## src/rtl/instruction_fetch_unit_pkg.sv

```systemverilog
// Shared types and constants for the instruction fetch unit and its fetch buffer.
package instruction_fetch_unit_pkg;

  localparam int unsigned XLEN              = 32;
  localparam int unsigned INSTRUCTION_WIDTH = 32;
  localparam int unsigned INSTRUCTION_BYTES = 4;

  typedef struct packed {
    logic [XLEN-1:0]              pc;
    logic [INSTRUCTION_WIDTH-1:0] instruction;
  } fetch_entry_t;

  function automatic logic is_misaligned(input logic [XLEN-1:0] address);
    return address[1:0] != 2'b00;
  endfunction

endpackage

```

## src/rtl/instruction_fetch_unit_if.sv

```systemverilog
// Fetch-to-decode valid/ready channel carrying {pc, instruction}.
interface instruction_fetch_unit_if;

  logic                                                 out_valid;
  logic                                                 out_ready;
  logic [instruction_fetch_unit_pkg::XLEN-1:0]              out_pc;
  logic [instruction_fetch_unit_pkg::INSTRUCTION_WIDTH-1:0] out_instruction;

  modport master (output out_valid, output out_pc, output out_instruction, input out_ready);
  modport slave  (input out_valid, input out_pc, input out_instruction, output out_ready);

endinterface

```

## src/rtl/instruction_fetch_unit_fetch_buffer.sv

```systemverilog
// Synchronous FIFO of fetch entries; flush dominates push and pop.
module instruction_fetch_unit_fetch_buffer
  import instruction_fetch_unit_pkg::*;
#(
  parameter int unsigned DEPTH = 2
) (
  input  logic                     clk,
  input  logic                     rst_n,
  input  logic                     push,
  input  logic                     pop,
  input  logic                     flush,
  input  fetch_entry_t             wr_entry,
  output fetch_entry_t             head,
  output logic [$clog2(DEPTH):0]   count,
  output logic                     full,
  output logic                     empty
);

  localparam int unsigned AW = $clog2(DEPTH);

  fetch_entry_t   mem [DEPTH];
  logic [AW-1:0]  wr_ptr;
  logic [AW-1:0]  rd_ptr;
  logic           do_push;
  logic           do_pop;

  assign empty   = (count == '0);
  assign full    = (count == (AW+1)'(DEPTH));
  assign do_pop  = pop && !empty;
  // A push into a full buffer is legal only when the head leaves in the same cycle.
  assign do_push = push && (!full || do_pop);
  assign head    = mem[rd_ptr];

  always_ff @(posedge clk or negedge rst_n) begin
    if (!rst_n) begin
      wr_ptr <= '0;
      rd_ptr <= '0;
      count  <= '0;
    end else if (flush) begin
      wr_ptr <= '0;
      rd_ptr <= '0;
      count  <= '0;
    end else begin
      if (do_push) wr_ptr <= wr_ptr + 1'b1;
      if (do_pop)  rd_ptr <= rd_ptr + 1'b1;
      case ({do_push, do_pop})
        2'b10:   count <= count + 1'b1;
        2'b01:   count <= count - 1'b1;
        default: count <= count;
      endcase
    end
  end

  always_ff @(posedge clk) begin
    if (do_push && !flush) mem[wr_ptr] <= wr_entry;
  end

endmodule

```

## src/rtl/instruction_fetch_unit.sv

```systemverilog
// Program counter sequencer for the async-read instruction ROM, feeding decode through a fetch buffer.
module instruction_fetch_unit
  import instruction_fetch_unit_pkg::*;
#(
  parameter int unsigned     DEPTH_WORDS  = 1024,
  parameter logic [XLEN-1:0] RESET_VECTOR = '0,
  parameter int unsigned     FIFO_DEPTH   = 2
) (
  input  logic                         clk,
  input  logic                         rst_n,
  input  logic                         halt,
  input  logic                         redirect_valid,
  input  logic [XLEN-1:0]              redirect_pc,
  output logic [XLEN-1:0]              rom_address,
  input  logic [INSTRUCTION_WIDTH-1:0] rom_instruction,
  instruction_fetch_unit_if.master     out_bus,
  output logic                         fault,
  output logic [XLEN-1:0]              fault_pc
);

  localparam logic [XLEN:0] PC_LIMIT =
    (XLEN+1)'(longint'(DEPTH_WORDS) * longint'(INSTRUCTION_BYTES));

  logic [XLEN-1:0]               pc;
  logic                          range_err;
  logic                          pop;
  logic                          flush;
  logic                          fetch_en;
  fetch_entry_t                  wr_entry;
  fetch_entry_t                  head;
  logic [$clog2(FIFO_DEPTH):0]   count;
  logic                          full;
  logic                          empty;

  assign rom_address = pc;
  assign range_err   = ({1'b0, pc} >= PC_LIMIT);
  assign pop         = out_bus.out_valid && out_bus.out_ready;
  // Redirects are dropped entirely once faulted, so the flush is gated by fault too.
  assign flush       = redirect_valid && !fault;
  assign fetch_en    = !halt && !fault && !redirect_valid && !range_err && (!full || pop);
  assign wr_entry    = '{pc: pc, instruction: rom_instruction};

  always_ff @(posedge clk or negedge rst_n) begin
    if (!rst_n) begin
      pc       <= RESET_VECTOR;
      fault    <= 1'b0;
      fault_pc <= '0;
    end else if (flush) begin
      if (is_misaligned(redirect_pc)) begin
        fault    <= 1'b1;
        fault_pc <= redirect_pc;
      end else begin
        pc <= redirect_pc;
      end
    end else if (range_err && !fault) begin
      fault    <= 1'b1;
      fault_pc <= pc;
    end else if (fetch_en) begin
      pc <= pc + XLEN'(INSTRUCTION_BYTES);
    end
  end

  instruction_fetch_unit_fetch_buffer #(
    .DEPTH (FIFO_DEPTH)
  ) u_fetch_buffer (
    .clk      (clk),
    .rst_n    (rst_n),
    .push     (fetch_en),
    .pop      (pop),
    .flush    (flush),
    .wr_entry (wr_entry),
    .head     (head),
    .count    (count),
    .full     (full),
    .empty    (empty)
  );

  assign out_bus.out_valid       = !empty;
  assign out_bus.out_pc          = head.pc;
  assign out_bus.out_instruction = head.instruction;

  count_in_range: assert property (@(posedge clk) disable iff (!rst_n)
    32'(count) <= FIFO_DEPTH);

endmodule

```

## src/flat_wrapper.sv

```systemverilog
// flat-port wrapper written by rule: the top's interface ports become plain ports
module instruction_fetch_unit_flat import instruction_fetch_unit_pkg::*;
#(
  parameter int unsigned     DEPTH_WORDS  = 1024,
  parameter logic [XLEN-1:0] RESET_VECTOR = '0,
  parameter int unsigned     FIFO_DEPTH   = 2
)
  (clk, rst_n, halt, redirect_valid, redirect_pc, rom_address, rom_instruction, fault, fault_pc, out_bus_out_valid, out_bus_out_pc, out_bus_out_instruction, out_bus_out_ready);
  instruction_fetch_unit_if out_bus_i ();
  input  logic clk;
  input  logic rst_n;
  input  logic halt;
  input  logic redirect_valid;
  input  logic [XLEN-1:0] redirect_pc;
  output logic [XLEN-1:0] rom_address;
  input  logic [INSTRUCTION_WIDTH-1:0] rom_instruction;
  output logic fault;
  output logic [XLEN-1:0] fault_pc;
  output wire logic [$bits(out_bus_i.out_valid)-1:0] out_bus_out_valid;
  output wire logic [$bits(out_bus_i.out_pc)-1:0] out_bus_out_pc;
  output wire logic [$bits(out_bus_i.out_instruction)-1:0] out_bus_out_instruction;
  input wire logic [$bits(out_bus_i.out_ready)-1:0] out_bus_out_ready;
  assign out_bus_out_valid = out_bus_i.out_valid;
  assign out_bus_out_pc = out_bus_i.out_pc;
  assign out_bus_out_instruction = out_bus_i.out_instruction;
  assign out_bus_i.out_ready = out_bus_out_ready;
  instruction_fetch_unit #(.DEPTH_WORDS(DEPTH_WORDS), .RESET_VECTOR(RESET_VECTOR), .FIFO_DEPTH(FIFO_DEPTH)) u_core (.clk(clk), .rst_n(rst_n), .halt(halt), .redirect_valid(redirect_valid), .redirect_pc(redirect_pc), .rom_address(rom_address), .rom_instruction(rom_instruction), .out_bus(out_bus_i), .fault(fault), .fault_pc(fault_pc));
endmodule
```

## config.mk

```make
export PLATFORM = ihp-sg13g2
export DESIGN_NAME = instruction_fetch_unit_flat
export DESIGN_NICKNAME = d
export VERILOG_FILES = /design/src/rtl/instruction_fetch_unit_pkg.sv /design/src/rtl/instruction_fetch_unit_if.sv /design/src/rtl/instruction_fetch_unit_fetch_buffer.sv /design/src/rtl/instruction_fetch_unit.sv /design/src/flat_wrapper.sv
export SDC_FILE = /design/constraint.sdc
export NUM_CORES = 1
export LEC_CHECK = 0
export BUFFER_PORTS_ARGS = -buffer_cell sg13g2_buf_2
export CAP_MARGIN = 20
export CORE_UTILIZATION = 40
export CTS_CLUSTER_DIAMETER = 150
export DETAILED_ROUTE_END_ITERATION = 10
export PLACE_DENSITY = 0.61
export RECOVER_POWER = 25
export SETUP_SLACK_MARGIN = 0.5
export SYNTH_ARGS = -nofsm -noshare
export SYNTH_HDL_FRONTEND = slang
export SYNTH_HIERARCHICAL = 1
export SYNTH_SLANG_ARGS = --single-unit
```

## constraint.sdc

```tcl
create_clock -name clk -period 2.7 [get_ports clk]
set_input_delay 0.54 -clock clk [delete_from_list [all_inputs] [get_ports clk]]
set_output_delay 0.54 -clock clk [all_outputs]
set_load 0.05 [all_outputs]
```

# ---- Word level (Yosys, flattened, before mapping)
# Memory sizes are Yosys's and may differ from the RTL's.
# Index checks and enable logic that the tools add are counted.
dict set report classes {
  mul 0
  mux 18
  div_mod_pow 0
  add_sub_neg 5
  eq_ne 6
  order_cmp 1
  n_shift 0
  n_reduce_logical 28
  n_bitwise 0
}
# cell count
set op_table {}
lappend op_table {{2-to-1 mux 32 bit} 7}
lappend op_table {{adder 32 x 3 -> 32 bit, second input constant} 1}
lappend op_table {{greater-or-equal comparator 32 x 13 -> 1 bit, second input constant} 1}
lappend op_table {{logical AND 1 bit} 10}
lappend op_table {{nonzero test 2 bit} 5}
lappend op_table {{2-to-1 mux 1 bit} 9}
lappend op_table {{zero test 1 bit} 7}
lappend op_table {{equality test 2 bit, second input constant} 2}
lappend op_table {{!= test 2 bit, second input constant} 2}
lappend op_table {{one-hot mux 2 bit (2 select lines)} 1}
lappend op_table {{AND reduction 3 bit} 1}
lappend op_table {{nonzero test 3 bit} 1}
lappend op_table {{adder 1 bit, second input constant} 2}
lappend op_table {{adder 2 x 1 -> 2 bit, second input constant} 1}
lappend op_table {{equality test 2 x 1 -> 1 bit, second input constant} 1}
lappend op_table {{zero test 2 bit} 1}
lappend op_table {{logical OR 1 bit} 2}
lappend op_table {{2-to-1 mux 2 bit} 1}
lappend op_table {{!= test 2 x 1 -> 1 bit, second input constant} 1}
lappend op_table {{AND reduction 2 bit} 1}
lappend op_table {{subtractor 2 x 1 -> 2 bit, second input constant} 1}
dict set report word_totals {
  elab_cells 65
  ram_bits 128
  latch_bits 0
  inputBits 69
  rom_bits 0
  memories 1
  ff_bits 69
}
# name depth word_bits rd rd_ports_with_merged_regs write_ports line
set memory_table {}
lappend memory_table {u_core.u_fetch_buffer.mem 2 64 1 0 1 instruction_fetch_unit_fetch_buffer.sv:21} ;# fetch_entry_t mem [DEPTH];

# ---- Logic depth before layout (Yosys ltp)
dict set report logic_depth {
  ltp_word 9
  mapped_depth 11
  depth_no_buf 8
}

# ---- Modules after synthesis
# Netlist, hierarchy kept.
# mod area_per_inst_um2 seq_area_each_um2 instances cells_per_inst
set modules_own_cells {}
lappend modules_own_cells {instruction_fetch_unit_fetch_buffer 10668.7 6466.5 1 371}
lappend modules_own_cells {instruction_fetch_unit 5822.1 3184.3 1 304}

# ---- Worst setup path before layout
# OpenSTA, ideal clock, no wires.
dict set report synth_path {
  path_kind {in2reg}
  start {input redirect_valid}
  end {memory u_core/u_fetch_buffer/mem[1][34] (netlist bit)}
  cell_stages 10
  path_slack_ps 907
  arrival_time_ps 1669
  required_time_ps 2575
  setup_ps 125
  path_cell_list {nand2b_1 > buf_2 > inv_1 > buf_2 > buf_2 > buf_1 > nor3_1 > buf_4 > buf_8 > mux2_1}
}
dict set report synth_between {
  word_cells_on_any_way 10
  cone_classes {mux: 2; reduce/logical: 8}
}
# item line
set synth_lines {}
lappend synth_lines {{from (decl)} flat_wrapper.sv:13} ;# input logic redirect_valid;
lappend synth_lines {{logical AND 1 bit} instruction_fetch_unit.sv:39} ;# assign flush = redirect_valid && !fault;
lappend synth_lines {{net u_core.flush} instruction_fetch_unit.sv:27} ;# logic flush;
lappend synth_lines {{zero test 1 bit} instruction_fetch_unit_fetch_buffer.sv:55} ;# if (do_push && !flush) mem[wr_ptr] <= wr_entry;
lappend synth_lines {{logical AND 1 bit} instruction_fetch_unit_fetch_buffer.sv:55}
lappend synth_lines {{2-to-1 mux 1 bit} instruction_fetch_unit_fetch_buffer.sv:55}
lappend synth_lines {{2-to-1 mux 1 bit (implied by the code)} instruction_fetch_unit_fetch_buffer.sv:55}
lappend synth_lines {{to (decl)} instruction_fetch_unit_fetch_buffer.sv:21}
# The timed path passes the listed nets, and every way through them passes these cells.

# ---- Final worst setup path
dict set report layout_path {
  start {register u_core.u_fetch_buffer.rd_ptr}
  end {output out_bus_out_instruction[23]}
}
dict set report layout_between {
  elab_chain_cells 1
}
# item line
set layout_rtl {}
lappend layout_rtl {{from (decl)} instruction_fetch_unit_fetch_buffer.sv:23} ;# logic [AW-1:0] rd_ptr;
lappend layout_rtl {{from (signal assigned)} instruction_fetch_unit_fetch_buffer.sv:45} ;# if (do_pop) rd_ptr <= rd_ptr + 1'b1;
lappend layout_rtl {{memory read (2 x 64 bit)} -}
lappend layout_rtl {{to (decl)} flat_wrapper.sv:21} ;# output wire logic [$bits(out_bus_i.out_instruction)-1:0] out_bus_out_instruction;
# Every way passes these cells.

==> impl_metrics.yaml <==
cells_and_area:
  num-fill-cells: 2245
  mostFrequentLayoutCells: "sg13g2_mux2_1, sg13g2_dfrbpq_1, sg13g2_buf_2"
  multi_input_comb_area_um2: 6060
  finalNetCount: 1157
  drive_gt1_share_pct: 20.8
  insertedDiodeCount: 0
  area_growth_syn_to_layout_pct: 24.8
  layout.cells.most_common: "sg13g2_mux2_1"
  layout.area.seq_um2: 9650
timing:
  worst_slack_ns: 0.678
  slew-limit-headroom_pct: 82.0
  layout_worst_path_cycle_share_pct: 74.9
  max_freq_mhz: 495
  slew_violations: 0
  report.final.hold_viol_count: 0
  period_needed_ns: 2.02
  final-setup-viol-count: 0
  fin_skew_ns: 0.00626
  tightestPinTransition_ns: 0.451
  rsz_0062_raised_after_global_routing: "no"
  fin_tns_setup_ns: 0
  fanout_violations: 1
global_route:
  grtUsageTotal_pct: 7.72
  grt_pass1_vias: 6802
  grt_pass1_wl_mm: 50.3
  grt_start_max_net_pins: 17
  grt_overflow_total: 0
  antenna_violations_before_repair: 0
synthesis:
  synth_xor_xnor_area_share_pct: 0.0880
  ys.flop_type: "sg13g2_dfrbpq_1"
  synth_mux_area_share_pct: 26.0
  post_synth_and_or_nand_nor_area_fraction_pct: 5.49
  postSynthCellCount: 675
  synth_comb_area_leader: "multiplexers"
  syn_area_per_cell_um2: 24.4
  synth.yosys.seq_area_share_pct: 58.5
  synth_compound_area_share_pct: 5.22
  number_of_warnings_printed_during_yosys_synthesis: 5
  ys_ff_latch: 197
  netlist_area_um2: 16500
  synth_cell_types: 29
setup_path:
  worst-endpoint-arrival_ns: 1.48
  cp_data_required_time_ns: 2.16
  critical_path.endpoint_type: "output pin"
  worstSetupPathType: "register to output pin"
  path_max_fanout: 8
  cp_startpoint_kind: "register"
die:
  nWellTaps: 0
  fp-row-count: 53
  die-height_um: 238
  die_width_um: 238
  io_pins: 199
  die_area_um2: 56700
  floorplan_core_area_um2: 40600
  initial_utilization_pct: 40.6
placement:
  placement.setup.worst_slack_ns: 0.483
  place_congestion: 0.573
  hpwlAfterDp_mm: 25.5
  place.port_buffers: 198
routing:
  drtAntennaViolNets: 0
  drtPass1Iterations: 4
  drc_errors: 0
  drt-wirelength-per-cell_um: 29.8
  vias_per_cell: 5.52
  postRouteWirelength_mm: 32.5
  dr_total_vias: 6019
  drt-initial-drc-count: 303
pwr:
  power-per-cell-area_nw_per_um2: 434
  peakVddDrop_v: 0.00576
  power.static_leakage_nw: 1390
flow_run:
  maxCapViolations: 0
status:
  status: "finished, violations left"
  failed_checks: "max-fanout violations"
clock_tree:
  clock_sink_total: 197
  cts_tree: "done"
  buffer_type_at_the_clock_tree_root: "sg13g2_buf_8"
  worstSkewPairLatency_ns: 0.37
  cts.clk_slew.worst_paths_ns: 0.03
  htreeDepth: 5
  cts_inserted_buffers: 49
  clockBufferDepth: 3
min_path:
  hp-class: "register to register"
-- per-stage QoR --
| step | power [mW] | area [um^2] | hold WS [ns] | cells | util (%) |
|---|---|---|---|---|---|
| 3_5_place_dp | 6.36 | 19100 | 0.280 | 1035 | 47.0 |
| 6_report | 8.93 | 20600 | 0.287 | 1091 | 50.7 |
| 5_1_grt | 9.27 | 20600 | 0.314 | 1091 | 50.7 |
| 3_3_place_gp | 6.35 | 19100 | 0.277 | 1035 | 47.0 |
| 4_1_cts | 9.03 | 20600 | 0.288 | 1089 | 50.8 |
| 2_1_floorplan | 5.81 | 17400 | 0.299 | 802 | - |
-- cell usage after synthesis (5+ instances only) --
cell,n,share of area (%)
sg13g2_buf_2,10,0.55
sg13g2_nand3_1,8,0.44
sg13g2_buf_8,10,1.4
sg13g2_and2_1,21,1.2
sg13g2_nand2b_1,8,0.44
sg13g2_buf_16,5,1.4
sg13g2_a22oi_1,8,0.53
sg13g2_buf_1,16,0.70
sg13g2_nand2_1,27,1.2
sg13g2_a21o_1,24,1.8
sg13g2_nor4_1,5,0.33
sg13g2_inv_1,13,0.43
sg13g2_dfrbpq_1,197,59
sg13g2_nor2_1,13,0.57
sg13g2_o21ai_1,33,1.8
sg13g2_a21oi_1,14,0.77
sg13g2_nor3_1,6,0.33
sg13g2_mux2_1,236,26
-- what timing repair did --
item / 4_1_cts / 5_1_grt
hold buffers: 0 / 0
setup buffers: 0 / 2
setup endpoints to repair: 0 / 83
endpoints found under the hold margin: 0 / 0
gates resized for setup: 0 / 1
-- flip-flops by register name, indices dropped and copies added, names as in the netlist --
register,flops
u_core/fault_pc,32
u_core/fault,1
u_core/u_fetch_buffer/wr_ptr,1
u_core/u_fetch_buffer/mem,128
u_core/u_fetch_buffer/count,2
u_core/rom_address,32
u_core/u_fetch_buffer/rd_ptr,1
-- layout make-up --
type / instances / share of cell area, %
Clock inverter: 5 / 0.132
Timing Repair Buffer: 278 / 11.3
Clock buffer: 49 / 7.31
Sequential cell: 197 / 46.9
Tie cell: 128 / 4.51
Multi-Input combinational cell: 421 / 29.5
Inverter: 13 / 0.344
-- cell families (layout without fill, tap and decap cells) --
kind of cell / count (synthesis) / after routing
compound gates: 82 / 82
xor+xnor: 1 / 1
buf+inv: 56 / 345
flops: 197 / 197
mux: 236 / 236
other cells: 1 / 128
simple gates: 102 / 102
-- metal layers --
layer,wire length (um),global-route usage [%],vias up
Metal5,0,0,-
Metal4,382,0.152,0
Metal3,16000,13.6,46
Metal2,16100,17.4,2711
Metal1,-,-,3262
-- path summary, 6_finish.rpt --
| check | endpoint | slack [ns] | cells after the start | from |
|---|---|---|---|---|
| setup / recovery | out_bus_out_instruction[23] | 0.68 | 4 | u_core/u_fetch_buffer/rd_ptr$_DFFE_PN0P_ |
| min in group asynchronous | u_core/fault_pc[22]$_DFFE_PN0P_ | 0.50 | 1 | rst_n |
| hold reg to reg | u_core/fault_pc[6]$_DFFE_PN0P_ | 0.29 | 2 | u_core/fault_pc[6]$_DFFE_PN0P_ |
| setup reg to reg | u_core/u_fetch_buffer/mem[1][62]$_DFFE_PP_ | 0.74 | 8 | u_core/rom_address[30]$_DFFE_PN0P_ |
| hold / removal | u_core/fault_pc[6]$_DFFE_PN0P_ | 0.29 | 2 | u_core/fault_pc[6]$_DFFE_PN0P_ |
| max in group asynchronous | u_core/fault_pc[12]$_DFFE_PN0P_ | 1.43 | 4 | rst_n |
-- critical path: stages (launching register included) --
cell and delay (ns):
sg13g2_dfrbpq_1 0.25, sg13g2_buf_1 0.22, sg13g2_buf_1 0.26, sg13g2_mux2_1 0.23, sg13g2_buf_2 0.15
-- where the power goes --
part | total, mW | internal (mW) | switching, mW
logic | 1.62 | 0.599 | 1.02
clock network | 2.65 | 1.76 | 0.889
registers | 4.66 | 4.47 | 0.186
No activity file was read; power rests on OpenSTA's default activity.
